## config.mk

```make
export PLATFORM = ihp-sg13g2
export DESIGN_NAME = ws2812_frame_tx
export DESIGN_NICKNAME = d
export VERILOG_FILES = /design/src/rtl/ws2812_frame_tx.sv
export SDC_FILE = /design/constraint.sdc
export NUM_CORES = 1
export LEC_CHECK = 0
export BUFFER_PORTS_ARGS = -buffer_cell sg13g2_buf_1
export CORE_ASPECT_RATIO = 2
export CORE_MARGIN = 18
export CORE_UTILIZATION = 65
export CTS_CLUSTER_SIZE = 6
export DETAILED_ROUTE_END_ITERATION = 8
export HOLD_SLACK_MARGIN = 0.1
export PLACE_DENSITY = 0.88
export SYNTH_ARGS = -nofsm -noshare
export SYNTH_HDL_FRONTEND = slang
export SYNTH_SLANG_ARGS = --single-unit
export TNS_END_PERCENT = 20
```

## constraint.sdc

```tcl
create_clock -name clk -period 3.06 [get_ports clk]
set_input_delay 0.459 -clock clk [delete_from_list [all_inputs] [get_ports clk]]
set_output_delay 0.459 -clock clk [all_outputs]
set_load 0.03 [all_outputs]
```

## src/rtl/ws2812_frame_tx.sv

```systemverilog
// WS2812-class single-wire NRZ transmitter: streams NUM_PIXELS pixel words per frame,
// MSB first, with a one-entry hold buffer for gapless pixels and underrun abort.
//
// state    | meaning
// ---------+----------------------------------------------------------
// ST_IDLE  | line low, waiting for start
// ST_FETCH | waiting for the first pixel of the frame
// ST_HIGH  | high part of the current bit
// ST_LOW   | low part of the current bit; the next bit or pixel is chosen on its final cycle
// ST_LATCH | line held low for the latch period, then frame_done
module ws2812_frame_tx #(
    parameter int PIXEL_BITS = 24,
    parameter int NUM_PIXELS = 64,
    parameter int T0H_CYC    = 16,
    parameter int T0L_CYC    = 34,
    parameter int T1H_CYC    = 32,
    parameter int T1L_CYC    = 18,
    parameter int LATCH_CYC  = 2000
) (
    input  logic                  clk,
    input  logic                  reset,
    input  logic                  start,
    input  logic                  pix_valid,
    input  logic [PIXEL_BITS-1:0] pix_data,
    output logic                  pix_ready,
    output logic                  dout,
    output logic                  busy,
    output logic                  frame_done,
    output logic                  underrun
);

    localparam int CNT_W   = $clog2(NUM_PIXELS + 1);
    localparam int BIT_W   = (PIXEL_BITS > 1) ? $clog2(PIXEL_BITS) : 1;
    localparam int MAX_0   = (T0H_CYC > T0L_CYC) ? T0H_CYC : T0L_CYC;
    localparam int MAX_1   = (T1H_CYC > T1L_CYC) ? T1H_CYC : T1L_CYC;
    localparam int MAX_01  = (MAX_0 > MAX_1) ? MAX_0 : MAX_1;
    localparam int MAX_CYC = (MAX_01 > LATCH_CYC) ? MAX_01 : LATCH_CYC;
    localparam int TMR_W   = (MAX_CYC > 1) ? $clog2(MAX_CYC) : 1;

    localparam logic [TMR_W-1:0] T0H_LD   = TMR_W'(T0H_CYC - 1);
    localparam logic [TMR_W-1:0] T0L_LD   = TMR_W'(T0L_CYC - 1);
    localparam logic [TMR_W-1:0] T1H_LD   = TMR_W'(T1H_CYC - 1);
    localparam logic [TMR_W-1:0] T1L_LD   = TMR_W'(T1L_CYC - 1);
    localparam logic [TMR_W-1:0] LATCH_LD = TMR_W'(LATCH_CYC - 1);
    localparam logic [CNT_W-1:0] NUM_PIX  = CNT_W'(NUM_PIXELS);
    localparam logic [BIT_W-1:0] LAST_BIT = BIT_W'(PIXEL_BITS - 1);

    typedef enum logic [2:0] {
        ST_IDLE,
        ST_FETCH,
        ST_HIGH,
        ST_LOW,
        ST_LATCH
    } state_t;

    state_t                  state;
    state_t                  state_next;
    logic [PIXEL_BITS-1:0]   shift;
    logic [PIXEL_BITS-1:0]   shift_next;
    logic [PIXEL_BITS-1:0]   hold;
    logic                    hold_full;
    logic [CNT_W-1:0]        req_cnt;
    logic [CNT_W-1:0]        sent_cnt;
    logic [BIT_W-1:0]        bit_cnt;
    logic [TMR_W-1:0]        timer;
    logic                    timer_zero;
    logic                    xfer;
    logic                    load_hold;
    logic                    load_pix;
    logic                    load;
    logic                    shift_bit;
    logic                    underrun_evt;

    assign timer_zero = (timer == '0);
    assign xfer       = pix_valid & pix_ready;
    assign load       = load_hold | load_pix;

    always_ff @(posedge clk) begin
        if (reset) begin
            state <= ST_IDLE;
        end else begin
            state <= state_next;
        end
    end

    always_comb begin
        state_next   = state;
        load_hold    = 1'b0;
        load_pix     = 1'b0;
        shift_bit    = 1'b0;
        underrun_evt = 1'b0;
        case (state)
            ST_IDLE: begin
                if (start) state_next = ST_FETCH;
            end
            ST_FETCH: begin
                if (hold_full) begin
                    load_hold  = 1'b1;
                    state_next = ST_HIGH;
                end else if (xfer) begin
                    load_pix   = 1'b1;
                    state_next = ST_HIGH;
                end
            end
            ST_HIGH: begin
                if (timer_zero) state_next = ST_LOW;
            end
            ST_LOW: begin
                if (timer_zero) begin
                    if (bit_cnt != LAST_BIT) begin
                        shift_bit  = 1'b1;
                        state_next = ST_HIGH;
                    end else if (sent_cnt == NUM_PIX) begin
                        state_next = ST_LATCH;
                    end else if (hold_full) begin
                        load_hold  = 1'b1;
                        state_next = ST_HIGH;
                    end else if (xfer) begin
                        load_pix   = 1'b1;
                        state_next = ST_HIGH;
                    end else begin
                        underrun_evt = 1'b1;
                        state_next   = ST_LATCH;
                    end
                end
            end
            ST_LATCH: begin
                if (timer_zero) state_next = ST_IDLE;
            end
            default: state_next = ST_IDLE;
        endcase
    end

    always_comb begin
        busy      = (state != ST_IDLE);
        pix_ready = busy && (state != ST_LATCH) && !hold_full && (req_cnt < NUM_PIX);
        underrun  = underrun_evt;
    end

    always_comb begin
        shift_next = shift << 1;
        if (load_hold) begin
            shift_next = hold;
        end else if (load_pix) begin
            shift_next = pix_data;
        end
    end

    // The timer is loaded with (duration - 1) on entry to a phase and the phase ends at zero.
    always_ff @(posedge clk) begin
        if (reset) begin
            shift      <= '0;
            hold       <= '0;
            hold_full  <= 1'b0;
            req_cnt    <= '0;
            sent_cnt   <= '0;
            bit_cnt    <= '0;
            timer      <= '0;
            dout       <= 1'b0;
            frame_done <= 1'b0;
        end else begin
            if (state == ST_IDLE && start) begin
                req_cnt   <= '0;
                sent_cnt  <= '0;
                bit_cnt   <= '0;
                hold_full <= 1'b0;
            end else begin
                if (xfer) req_cnt <= req_cnt + CNT_W'(1);
                if (load) begin
                    shift    <= shift_next;
                    bit_cnt  <= '0;
                    sent_cnt <= sent_cnt + CNT_W'(1);
                end else if (shift_bit) begin
                    shift   <= shift_next;
                    bit_cnt <= bit_cnt + BIT_W'(1);
                end
                if (xfer && !load_pix) begin
                    hold      <= pix_data;
                    hold_full <= 1'b1;
                end else if (load_hold) begin
                    hold_full <= 1'b0;
                end
            end

            if (state_next == ST_HIGH && state != ST_HIGH) begin
                timer <= shift_next[PIXEL_BITS-1] ? T1H_LD : T0H_LD;
            end else if (state_next == ST_LOW && state == ST_HIGH) begin
                timer <= shift[PIXEL_BITS-1] ? T1L_LD : T0L_LD;
            end else if (state_next == ST_LATCH && state != ST_LATCH) begin
                timer <= LATCH_LD;
            end else if (!timer_zero) begin
                timer <= timer - TMR_W'(1);
            end

            dout       <= (state_next == ST_HIGH);
            frame_done <= (state == ST_LATCH) && (state_next == ST_IDLE);
        end
    end

endmodule

```

==> out/summary.txt, run 1 <==
======================================================================================
Final antenna-violating net count                                                    0
Leak Pwr                                                                        236 nW
Via count normalized by instance count                                            5.94
Flip-flop and latch count after synthesis                                           84
Cell seen most often among critical-path stages                                  buf_1
Sum of negative setup slack                                                       0 ps
Critical path endpoint category                                               register
Register-to-register setup slack                                                910 ps
Synth Area per Inst                                                           16.4 µm²
Most frequent cells in the layout                                         102 x o21ai_1, 84 x dfrbpq_1, 84 x tiehi
CTS Buffer Depth                                                                     2
Clock-pin slew of the registers on the worst-case setup and hold paths           30 ps
Number of tap cells inserted                                                         0
Pin count of the biggest net entering global routing                                17
Distinct cell type count after synthesis                                            35
Syn Std Cell Area                                                             8510 µm²
Antenna Cells                                                                        0
Worst voltage drop across the vdd grid                                         2.53 mV
Final Skew                                                                     6.70 ps
Cell area power density                                                     322 nW/µm²
Number of buffers inserted for hold repair after clock tree synthesis                0
IO Pins                                                                             33
Floorplan Core Area                                                          12800 µm²
Number of buffers and inverters on the critical path                                 3
Number of vias after detailed routing                                             3931
Filler cell count                                                                  546
Max Slew Vio Count                                                                   0
Overall fraction of global-route tracks in use                                   9.36%
Largest delay share family, worst path                                    simple AND/OR/NAND/NOR gates
Die extent in y                                                                 198 µm
Total iterations of the first detailed-routing run                                   5
Weighted congestion reported at the end of routability-driven placement          0.480
Kind of critical path                                                     register to register
TritonCTS clock tree                                                              done
Root buffer cell                                                                 buf_8
Vias in the first global route                                                    3781
Share of the yosys chip area belonging to registers                              48.4%
Gate Count Post-Synth                                                              518
Average detailed-routed wire length per instance                               22.1 µm
Number of antenna violations at the first check in global routing                    0
Worst hold path class                                                     register to register
Crit path launch type                                                         register
Period Utilization, post-route                                                   70.4%
Result of the run                                                         finished with violations
Pins over their fanout limit                                                         1
Number of sinks driven by the clock tree                                            84
Final WL                                                                      14600 µm
Setup Fix Bufs, Post-CTS                                                             0
Starting density of the core                                                     66.5%
Max incr delay on CP                                                            390 ps
Max Cap Violations                                                                   0
Width of the die                                                                117 µm
RSZ-0062 raised after global routing                                                no
Total setup violations reported at the end of the flow                               0
Die area                                                                     23100 µm²
Violated checks                                                           fanout limit
Iter 0 DRT Violations                                                              287
Reg area                                                                      4120 µm²
Final core utilization                                                           77.7%
Final Worst Setup Slack                                                         906 ps
Number of H-tree levels                                                              4
Post-layout min period                                                         2150 ps
Achievable Freq                                                                464 MHz
Area growth syn-to-layout                                                        16.9%
Area of the multi-input gates                                                 3820 µm²
Peak fanout along the critical path                                                  8
Required @ worst endpoint                                                      3230 ps
# nets final                                                                       680
Detailed Place HPWL                                                           11500 µm
Global-route wire length before repair                                        24000 µm
Total chip power                                                               3.21 mW
Number of standard-cell rows in the floorplan                                       42
Critical-path top delay cell                                                   nand3_1
Residual overflow from global routing                                                0
Clk Latency, worst-skew pair                                                    300 ps
Port Buffer Count                                                                   32
Count of synthesis-stage warnings from yosys                                         1
Cell-by-cell listing of the critical path                                 nor4_2 -> nand3_1 -> nor4_2 -> nor3_2 -> buf_1 -> buf_1 -> buf_1 -> nand2b_1 -> a21oi_2
Number of buffers inserted during clock tree synthesis                              17
Commonest non-fill, non-tap cell in the layout                                 o21ai_1
Number of hold violations in the final report                                        0
DRC violation count after routing                                                    0
Dpl ws                                                                          958 ps
Transition time of the tightest slew-check pin                                  353 ps
Cell Count, Final, Fillers Out                                                     662
Main synth FF type                                                            dfrbpq_1
Share of cells above drive strength 1                                            10.3%
Relative slew margins                                                            85.9%
Placed insts                                                                       633
Post-cts repair resize count                                                         0
Critical Path AT                                                               2320 ps
======================================================================================
[sequential cells by signal (all words and copies together) (netlist names)]
name        flops
shift          24
timer          11
state           3
bit_cnt         5
sent_cnt        7
frame_done      1
hold_full       1
req_cnt         7
dout            1
hold           24
[final timing paths]
| kind | depth (start not counted) | end | start |
|---|---|---|---|
| worst max-delay path | 9 | hold[17]$_SDFFE_PP0P_ | timer[0]$_SDFFE_PP0P_ |
| worst min-delay path | 2 | shift[9]$_SDFFE_PP0P_ | shift[9]$_SDFFE_PP0P_ |
| worst max register to register | 9 | hold[17]$_SDFFE_PP0P_ | timer[0]$_SDFFE_PP0P_ |
| worst min register to register | 2 | shift[9]$_SDFFE_PP0P_ | shift[9]$_SDFFE_PP0P_ |
[metrics by stage]
stage	hold slack (ps)	area (µm²)
4_1_cts	293	9950
3_5_place_dp	284	9130
6_report	287	9950
5_1_grt	308	9950
2_1_floorplan	268	9110
3_3_place_gp	281	9130
[synth_stat cells, types with 2 or more instances]
cell	count	area (µm²)
o21ai_1	102	925
dfrbpq_1	84	4120
nand2b_1	51	463
nand3_1	35	318
nor2_1	31	225
a21oi_2	27	392
nand2_2	21	229
buf_1	20	145
nand2_1	18	131
a21oi_1	16	145
inv_1	13	70.8
xnor2_1	12	174
and2_1	8	72.6
buf_4	8	116
nor2b_1	8	72.6
xor2_1	8	116
buf_2	6	54.4
nor3_1	6	54.4
a21o_1	4	50.8
buf_8	4	94.3
mux2_1	4	72.6
nand4_1	4	43.5
nor4_1	4	43.5
a221oi_1	3	43.5
a22oi_1	3	32.5
nand3b_1	3	38.1
and3_1	2	25.4
and4_1	2	29.0
buf_16	2	90.7
nor4_2	2	43.5
or2_1	2	18.1
or4_1	2	29.0
[cell type report]
type                    instances  share of cell area, %
flip-flops and latches         84                   41.4
multi-input cells             380                   38.4
clock buffers                  17                   7.53
tie cells                      84                   6.13
repair buffers                 72                   5.25
inverters                      13                  0.711
clock inverters                12                  0.657
[worst register-to-register path, stage delays in order (launching register included)]
cell and delay, ps:
dfrbpq_1 220, nor4_2 290, nand3_1 390, nor4_2 260
nor3_2 140, buf_1 180, buf_1 140, buf_1 180
nand2b_1 150, a21oi_2 80
[per-layer routing]
metal	wire [µm]	track usage, %	vias up
Metal1	-	-	2040
Metal2	8780	28.7	1747
Metal3	4950	11.0	137
Metal4	878	0.186	7
Metal5	44	0	-
[report_power, final]
group          switching [mW]  internal, mW  total (mW)
Combinational           0.263         0.157       0.420
Sequential             0.0419          1.60        1.64
Clock                   0.353         0.793        1.15
[kinds of logic after synthesis]
| group | after synthesis | share of synthesized area [%] |
|---|---|---|
| buffers and inverters | 53 | 6.72 |
| other | 1 | 0.0853 |
| xor gates and xnor gates | 20 | 3.41 |
| DFF | 84 | 48.4 |
| muxes | 4 | 0.853 |
| AOI/OAI and AO/OA | 155 | 18.7 |
| and+or+nand+nor | 201 | 21.9 |
Note: power is estimated with default switching activity, not from simulation.
==> run 2, diff against run 1 <==
--- a/config.mk
+++ b/config.mk
@@ -8,11 +8,11 @@
 export BUFFER_PORTS_ARGS = -buffer_cell sg13g2_buf_1
 export CORE_ASPECT_RATIO = 2
 export CORE_MARGIN = 18
-export CORE_UTILIZATION = 65
+export CORE_UTILIZATION = 55
 export CTS_CLUSTER_SIZE = 6
 export DETAILED_ROUTE_END_ITERATION = 8
 export HOLD_SLACK_MARGIN = 0.1
-export PLACE_DENSITY = 0.88
+export PLACE_DENSITY = 0.79
 export SYNTH_ARGS = -nofsm -noshare
 export SYNTH_HDL_FRONTEND = slang
 export SYNTH_SLANG_ARGS = --single-unit
==> constraint.sdc (replaced) <==
create_clock -name clk -period 1.9 [get_ports clk]
set_input_delay 0.285 -clock clk [delete_from_list [all_inputs] [get_ports clk]]
set_output_delay 0.285 -clock clk [all_outputs]
set_load 0.03 [all_outputs]
==> out/summary.txt, run 2 (synthesis gave the netlist of run 1 again) <==
======================================================================================
Root buffer cell                                                                 buf_8   unchanged
Number of hold violations in the final report                                        0   unchanged
Iter 0 DRT Violations                                                              246   was 287
Critical-path top delay cell                                                    and4_2   was nand3_1
Hold Startpoint                                                            pix_data[8]   was shift[9]$_SDFFE_PP0P_
Result of the run                                                         finished with violations   unchanged
Global-route wire length before repair                                        24100 µm   was 24000 µm
Pins over their fanout limit                                                         1   unchanged
Most frequent cells in the layout                                         102 x o21ai_1, 84 x dfrbpq_1, 84 x tiehi   unchanged
Final WL                                                                      14500 µm   was 14600 µm
Cell-by-cell listing of the critical path                                 nor4_2 -> and4_2 -> and2_1 -> a21o_1 -> buf_2 -> buf_2 -> nand3_1 -> o21ai_1   was nor4_2 -> nand3_1 -> nor4_2 -> nor3_2 -> buf_1 -> buf_1 -> buf_1 -> nand2b_1 -> a21oi_2
Top flop regs                                                             hold x24, shift x24, timer x11   unchanged
Sw power                                                                       1.06 mW   was 0.658 mW
TritonCTS clock tree                                                              done   unchanged
Proportion of power drawn by combinational gates                                 13.6%   was 13.1%
Area of the multi-input gates                                                 3820 µm²   about the same
Worst hold path class                                                     primary input to register   was register to register
Clk Latency, worst-skew pair                                                    300 ps   about the same
Achievable Freq                                                                567 MHz   was 464 MHz
Die extent in y                                                                 212 µm   was 198 µm
Worst voltage drop across the vdd grid                                         3.65 mV   was 2.53 mV
Violated checks                                                           fanout limit   unchanged
Max Cap Violations                                                                   0   unchanged
Number of buffers and inverters on the critical path                                 2   was 3
Residual overflow from global routing                                                0   unchanged
Critical Path AT                                                               1920 ps   was 2320 ps
Transition time of the tightest slew-check pin                                  296 ps   was 353 ps
Antenna Cells                                                                        0   unchanged
Largest delay share family, worst path                                    simple AND/OR/NAND/NOR gates   unchanged
Number of buffers inserted during clock tree synthesis                              17   unchanged
Leak Pwr                                                                        368 nW   was 236 nW
Number of buffers inserted for hold repair after clock tree synthesis                0   unchanged
Share of cells above drive strength 1                                            11.5%   was 10.3%
Register-to-register setup slack                                                140 ps   was 910 ps
Period Utilization, post-route                                                   92.8%   was 70.4%
Area growth syn-to-layout                                                        18.1%   was 16.9%
Number of H-tree levels                                                              4   unchanged
Width of the die                                                                124 µm   was 117 µm
Critical path endpoint category                                               register   unchanged
Crit path launch type                                                         register   unchanged
Vias in the first global route                                                    3843   was 3781
Number of tap cells inserted                                                         0   unchanged
Reg area                                                                      4120 µm²   unchanged
Number of antenna violations at the first check in global routing                    0   unchanged
R2R depth                                                                            8   was 9
Weighted congestion reported at the end of routability-driven placement          0.477   was 0.480
Commonest non-fill, non-tap cell in the layout                                 o21ai_1   unchanged
Hold EP                                                                   hold[8]$_SDFFE_PP0P_   was shift[9]$_SDFFE_PP0P_
Total chip power                                                               5.20 mW   was 3.21 mW
Number of sinks driven by the clock tree                                            84   unchanged
Number of standard-cell rows in the floorplan                                       46   was 42
Pin count of the biggest net entering global routing                                17   unchanged
Total iterations of the first detailed-routing run                                   4   was 5
Post-layout min period                                                         1760 ps   was 2150 ps
Max incr delay on CP                                                            320 ps   was 390 ps
Launch instance of the worst register-to-register path                    timer[1]$_SDFFE_PP0P_   was timer[0]$_SDFFE_PP0P_
Max Slew Vio Count                                                                   0   unchanged
Proportion of power drawn by the clock network                                   35.6%   was 35.8%
Via count normalized by instance count                                            5.82   was 5.94
# nets final                                                                       687   was 680
CTS Buffer Depth                                                                     2   unchanged
Detailed Place HPWL                                                           11300 µm   was 11500 µm
Switching power share of the total                                               20.4%   was 20.5%
Overall fraction of global-route tracks in use                                   8.03%   was 9.36%
Filler cell count                                                                  778   was 546
Total setup violations reported at the end of the flow                               0   unchanged
Number of vias after detailed routing                                             3896   was 3931
Final antenna-violating net count                                                    0   unchanged
Die area                                                                     26300 µm²   was 23100 µm²
Dpl ws                                                                          104 ps   was 958 ps
Final Worst Setup Slack                                                         137 ps   was 906 ps
Cell-internal power                                                            4.14 mW   was 2.55 mW
Required @ worst endpoint                                                      2060 ps   was 3230 ps
Port Buffer Count                                                                   32   unchanged
Kind of critical path                                                     register to register   unchanged
Cell area power density                                                     517 nW/µm²   was 322 nW/µm²
Final Skew                                                                     8.74 ps   was 6.70 ps
IO Pins                                                                             33   unchanged
Fraction of power consumed by sequential logic                                   50.8%   was 51.2%
Clock-pin slew of the registers on the worst-case setup and hold paths           30 ps   about the same
Capture instance of the worst register-to-register path                   shift[14]$_SDFFE_PP0P_   was hold[17]$_SDFFE_PP0P_
Average detailed-routed wire length per instance                               21.7 µm   was 22.1 µm
Relative slew margins                                                            88.2%   was 85.9%
Cell seen most often among critical-path stages                                  buf_2   was buf_1
Floorplan Core Area                                                          15200 µm²   was 12800 µm²
Peak fanout along the critical path                                                  8   unchanged
Sum of negative setup slack                                                       0 ps   unchanged
DRC violation count after routing                                                    0   unchanged
Starting density of the core                                                     56.0%   was 66.5%
Hold Path Cell Cnt                                                                   3   was 2
======================================================================================
## run 2: changes by cell type in the layout (fill, tap and decap cells not counted), sizes merged
cell and change:
buf +7
## run 2: worst max path at each step
stage | startpoint | slack (ps) | depth (start not counted) | end
floorplan | timer[0]$_SDFFE_PP0P_ | 400 | 9 | sent_cnt[3]$_SDFFE_PP0P_
global route | timer[1]$_SDFFE_PP0P_ | -5 | 8 | shift[19]$_SDFFE_PP0P_
CTS | timer[0]$_SDFFE_PP0P_ | 70 | 7 | shift[17]$_SDFFE_PP0P_
global placement | timer[0]$_SDFFE_PP0P_ | 200 | 7 | shift[22]$_SDFFE_PP0P_
finish | timer[1]$_SDFFE_PP0P_ | 140 | 8 | shift[14]$_SDFFE_PP0P_
detailed placement | timer[0]$_SDFFE_PP0P_ | 100 | 7 | shift[19]$_SDFFE_PP0P_
## run 2: repair_timing
action | 4_1_cts | 5_1_grt
setup buffers | 0 | 1
endpoints found under the setup margin | 0 | 10
gates resized for setup | 0 | 1
## run 2: final cells by class
cell class	count	share of cell area [%]
Sequential cell	84	40.9
Multi-Input combinational cell	380	38.0
Clock buffer	17	7.46
Timing Repair Buffer	79	6.19
Tie cell	84	6.07
Inverter	13	0.704
Clock inverter	12	0.650
## run 2: layer usage
layer / share of wire (%) / GRT usage, % / up-vias / wire [µm]
Metal2: 61 / 23.4 / 1747 / 8820
Metal5: 0 / 0 / - / 0
Metal1: - / - / 2056 / -
Metal3: 37 / 10.4 / 93 / 5310
Metal4: 2.7 / 0 / 0 / 398
## run 2: power by group through the flow
stage / registers (mW) / clock network, mW / logic [mW]
floorplan: 2.64 / 0 / 0.563
global placement: 2.66 / 0 / 0.652
detailed placement: 2.66 / 0 / 0.668
CTS: 2.64 / 1.87 / 0.675
global route: 2.65 / 1.94 / 0.774
finish: 2.64 / 1.85 / 0.706
## run 2: worst reg2reg max path: cells and delay by family (launching register included)
kind                   cells  stage delay [ps]
DFF                        1              210
and+or+nand+nor            4              850
AOI/OAI and AO/OA          2              280
buffers and inverters      2              280
## run 2: through the flow
step | instance area (µm²) | hold slack (ps) | utilization (%) | instances
2_1_floorplan | 9110 | 268 | - | 601
3_3_place_gp | 9220 | 279 | 60.7 | 639
3_5_place_dp | 9220 | 285 | 60.7 | 639
4_1_cts | 10000 | 144 | 66.1 | 668
5_1_grt | 10100 | 147 | 66.2 | 669
6_report | 10100 | 171 | 66.2 | 669
==> run 3, diff against run 2 <==
--- a/config.mk
+++ b/config.mk
@@ -5,14 +5,15 @@
 export SDC_FILE = /design/constraint.sdc
 export NUM_CORES = 1
 export LEC_CHECK = 0
+export ABC_AREA = 1
 export BUFFER_PORTS_ARGS = -buffer_cell sg13g2_buf_1
 export CORE_ASPECT_RATIO = 2
 export CORE_MARGIN = 18
-export CORE_UTILIZATION = 55
+export CORE_UTILIZATION = 60
 export CTS_CLUSTER_SIZE = 6
 export DETAILED_ROUTE_END_ITERATION = 8
 export HOLD_SLACK_MARGIN = 0.1
-export PLACE_DENSITY = 0.79
+export PLACE_DENSITY = 0.82
 export SYNTH_ARGS = -nofsm -noshare
 export SYNTH_HDL_FRONTEND = slang
 export SYNTH_SLANG_ARGS = --single-unit
==> constraint.sdc (replaced) <==
create_clock -name clk -period 1.8 [get_ports clk]
set_input_delay 0.27 -clock clk [delete_from_list [all_inputs] [get_ports clk]]
set_output_delay 0.27 -clock clk [all_outputs]
set_load 0.03 [all_outputs]
==> out/summary.txt, run 3 <==
======================================================================================
Result of the run                                                         finished with violations   unchanged
Violated checks                                                           fanout limit   unchanged
Leading cell types by total area after synthesis                          dfrbpq_1 49%, a21oi_1 7.7%, inv_1 6.8%   was dfrbpq_1 48%, o21ai_1 11%, nand2b_1 5.4%
Area leader, netlist                                                          dfrbpq_1   unchanged
Share of the synthesized area in the top cell type                               49.2%   was 48.4%
Share of the yosys chip area belonging to registers                              49.2%   was 48.4%
Cell-internal power                                                            4.86 mW   was 4.14 mW
Leading cell type by number of instances after synthesis                         inv_1   was o21ai_1
Residual overflow from global routing                                                0   unchanged
Detailed Place HPWL                                                           11700 µm   was 11300 µm
Max Slew Vio Count                                                                   0   unchanged
Number of antenna violations at the first check in global routing                    0   unchanged
Pins over their fanout limit                                                         1   unchanged
Share of the synthesized netlist area taken by xor and xnor gates                1.74%   was 3.41%
Total setup violations reported at the end of the flow                               0   unchanged
Area of the multi-input gates                                                 3280 µm²   was 3820 µm²
Transition time of the tightest slew-check pin                                  366 ps   was 296 ps
Die area                                                                     24200 µm²   was 26300 µm²
IO Pins                                                                             33   unchanged
Top flop regs                                                             hold x24, shift x24, timer x11   unchanged
Vias in the first global route                                                    4123   was 3843
Width of the die                                                                119 µm   was 124 µm
Crit path launch type                                                         register   unchanged
Number of H-tree levels                                                              4   unchanged
Switching power share of the total                                               23.4%   was 20.4%
Flip-flop and latch count after synthesis                                           84   unchanged
Multiplexer area fraction after synthesis                                           0%   was 0.853%
Largest family of logic cells by synthesized area                         simple AND/OR/NAND/NOR gates   unchanged
Gate Count Post-Synth                                                              574   was 518
Commonest non-fill, non-tap cell in the layout                                   inv_1   was o21ai_1
Floorplan Core Area                                                          13500 µm²   was 15200 µm²
Total iterations of the first detailed-routing run                                   5   was 4
Number of vias after detailed routing                                             4320   was 3896
Number of buffers inserted for hold repair after clock tree synthesis                0   unchanged
Clock-pin slew of the registers on the worst-case setup and hold paths           30 ps   about the same
Proportion of power drawn by combinational gates                                 22.0%   was 13.6%
Proportion of power drawn by the clock network                                   30.9%   was 35.6%
Number of standard-cell rows in the floorplan                                       43   was 46
Post-synthesis share of cell area spent on and, or, nand and nor gates           20.6%   was 21.9%
Total chip power                                                               6.34 mW   was 5.20 mW
Peak fanout along the critical path                                                  3   was 8
Root buffer cell                                                                 buf_8   unchanged
Main synth FF type                                                            dfrbpq_1   unchanged
Global-route wire length before repair                                        25400 µm   was 24100 µm
Final Skew                                                                     8.17 ps   was 8.74 ps
Synthesized-area fraction occupied by ao, oa, aoi and oai cells                  16.4%   was 18.7%
R2R depth                                                                           21   was 8
Number of sinks driven by the clock tree                                            84   unchanged
Weighted congestion reported at the end of routability-driven placement          0.474   was 0.477
DRC violation count after routing                                                    0   unchanged
Port Buffer Count                                                                   32   unchanged
Final antenna-violating net count                                                    0   unchanged
Relative slew margins                                                            85.4%   was 88.2%
Commonest cells post-synth                                                105 x inv_1, 84 x dfrbpq_1, 71 x a21oi_1, 62 x nand2_1, 53 x nand3_1   was 102 x o21ai_1, 84 x dfrbpq_1, 51 x nand2b_1, 35 x nand3_1, 31 x nor2_1
CTS Buffer Depth                                                                     2   unchanged
Kind of critical path                                                     register to output port   was register to register
Average detailed-routed wire length per instance                               20.5 µm   was 21.7 µm
Worst voltage drop across the vdd grid                                         7.12 mV   was 3.65 mV
Via count normalized by instance count                                            5.59   was 5.82
Filler cell count                                                                  596   was 778
Cell area power density                                                     600 nW/µm²   was 517 nW/µm²
Iter 0 DRT Violations                                                              327   was 246
Final WL                                                                      15900 µm   was 14500 µm
Number of tap cells inserted                                                         0   unchanged
Period Utilization, post-route                                                   97.3%
Starting density of the core                                                     61.9%   was 56.0%
Critical Path AT                                                               1480 ps   was 1920 ps
Count of synthesis-stage warnings from yosys                                         1   unchanged
Leak Pwr                                                                        250 nW   was 368 nW
Worst hold path class                                                     primary input to register   unchanged
Capture instance of the worst register-to-register path                   timer[4]$_SDFFE_PP0P_   was shift[14]$_SDFFE_PP0P_
Overall fraction of global-route tracks in use                                   9.30%   was 8.03%
Sw power                                                                       1.48 mW   was 1.06 mW
Clk Latency, worst-skew pair                                                    300 ps   about the same
TritonCTS clock tree                                                              done   unchanged
Achievable Freq                                                                571 MHz
Area growth syn-to-layout                                                        26.5%   was 18.1%
Required @ worst endpoint                                                      1530 ps   was 2060 ps
Critical path endpoint category                                            output port   was register
Pin count of the biggest net entering global routing                                17   unchanged
Launch instance of the worst register-to-register path                    timer[0]$_SDFFE_PP0P_   was timer[1]$_SDFFE_PP0P_
# nets final                                                                       791   was 687
Post-Place Cell Area                                                          9280 µm²   was 9220 µm²
Distinct cell type count after synthesis                                            28   was 35
Hold EP                                                                   hold[16]$_SDFFE_PP0P_   was hold[8]$_SDFFE_PP0P_
Final design area excluding fillers                                          10600 µm²   was 10100 µm²
Synth Area per Inst                                                           14.6 µm²   was 16.4 µm²
Fraction of power consumed by sequential logic                                   47.2%   was 50.8%
Reg area                                                                      4120 µm²   about the same
Number of buffers inserted during clock tree synthesis                              17   unchanged
Hold Startpoint                                                           pix_data[16]   was pix_data[8]
Syn Std Cell Area                                                             8360 µm²   was 8510 µm²
Post-layout min period                                                         1750 ps
RSZ-0062 raised after global routing                                               yes
Number of hold violations in the final report                                        0   unchanged
Register-to-register setup slack                                                 70 ps   was 140 ps
Hold Path Cell Cnt                                                                   3   unchanged
Max Cap Violations                                                                   0   unchanged
Most frequent cells in the layout                                         114 x inv_1, 84 x tiehi, 83 x dfrbpq_1, 83 x buf_1, 68 x a21oi_1   was 102 x o21ai_1, 84 x dfrbpq_1, 84 x tiehi
Share of cells above drive strength 1                                            12.5%   was 11.5%
Startpoint of the most critical setup path                                timer[0]$_SDFFE_PP0P_   was timer[1]$_SDFFE_PP0P_
Antenna Cells                                                                        0   unchanged
Die extent in y                                                                 203 µm   was 212 µm
======================================================================================
run 3: changes by cell type in the layout (fill, tap and decap cells not counted), moves of 12 or more:
cell	before	now
buf_1	71	83
nand2_2	21	9
a21oi_1	16	68
inv_1	25	114
o21ai_1	102	51
nand2_1	18	60
nand3_1	35	53
nand2b_1	51	4
nor3_1	6	24
run 3: worst max-delay path by stage:
stage,to,slack (ps)
2_1_floorplan,shift[14]$_SDFFE_PP0P_,140
3_3_place_gp,timer[3]$_SDFFE_PP0P_,100
3_5_place_dp,shift[10]$_SDFFE_PP0P_,20
4_1_cts,underrun,10
5_1_grt,timer[1]$_SDFFE_PP0P_,-70
6_report,underrun,50
run 3: stage by stage:
step	std cells	setup TNS (ps)	utilization (%)	setup WS [ps]	hold WS, ps
final	773	0	78.3	48.3	190
after CTS	762	0	75.8	13.0	177
after global routing	773	-646	78.3	-74.2	187
after global placement	717	0	68.8	104	276
after detailed placement	717	0	68.8	18.6	280
after floorplan	657	0	-	136	266
run 3: timing repair:
item,in CTS,in global routing
endpoints found under the setup margin,9,69
setup buffers,16,13
pin swaps,4,12
cloned,0,0
resized for setup,5,48
run 3: kinds of logic (layout without fill, tap and decap cells):
kind of cell,Yosys count,count (layout)
xor gates and xnor gates,10,10
DFF,84,84
and+or+nand+nor,201,201
buffers and inverters,138,254
AOI/OAI and AO/OA,140,140
other,1,84
run 3: routing by layer:
layer / GRT usage (%) / wire length (µm)
Metal2: 28.4 / 9680
Metal4: 0.359 / 1140
Metal5: 0 / 0
Metal3: 10.5 / 5060
run 3: area by class of cell:
cell class | instances | share of cell area [%]
sequential | 84 | 38.9
multi-input combinational | 351 | 31.0
timing repair buffer | 116 | 10.7
clock buffer | 17 | 7.09
inverter | 109 | 5.83
tie | 84 | 5.77
clock inverter | 12 | 0.618
run 3: power groups by stage:
stage          registers, mW  clock network (mW)  logic [mW]
2_1_floorplan           2.98                   0       0.764
3_3_place_gp            3.00                   0       0.987
3_5_place_dp            3.01                   0        1.02
4_1_cts                 2.99                1.98        1.14
5_1_grt                 3.01                2.05        1.54
6_report                2.99                1.96        1.39
run 3: critical path, stage by stage (launching register included):
cell and delay [ps]:
dfrbpq_2 190, nor2_2 80, nand3_1 120, nor3_2 120, nand3_1 160, nor3_2 110, nand3_1 150, nor2_2 140
buf_8 110
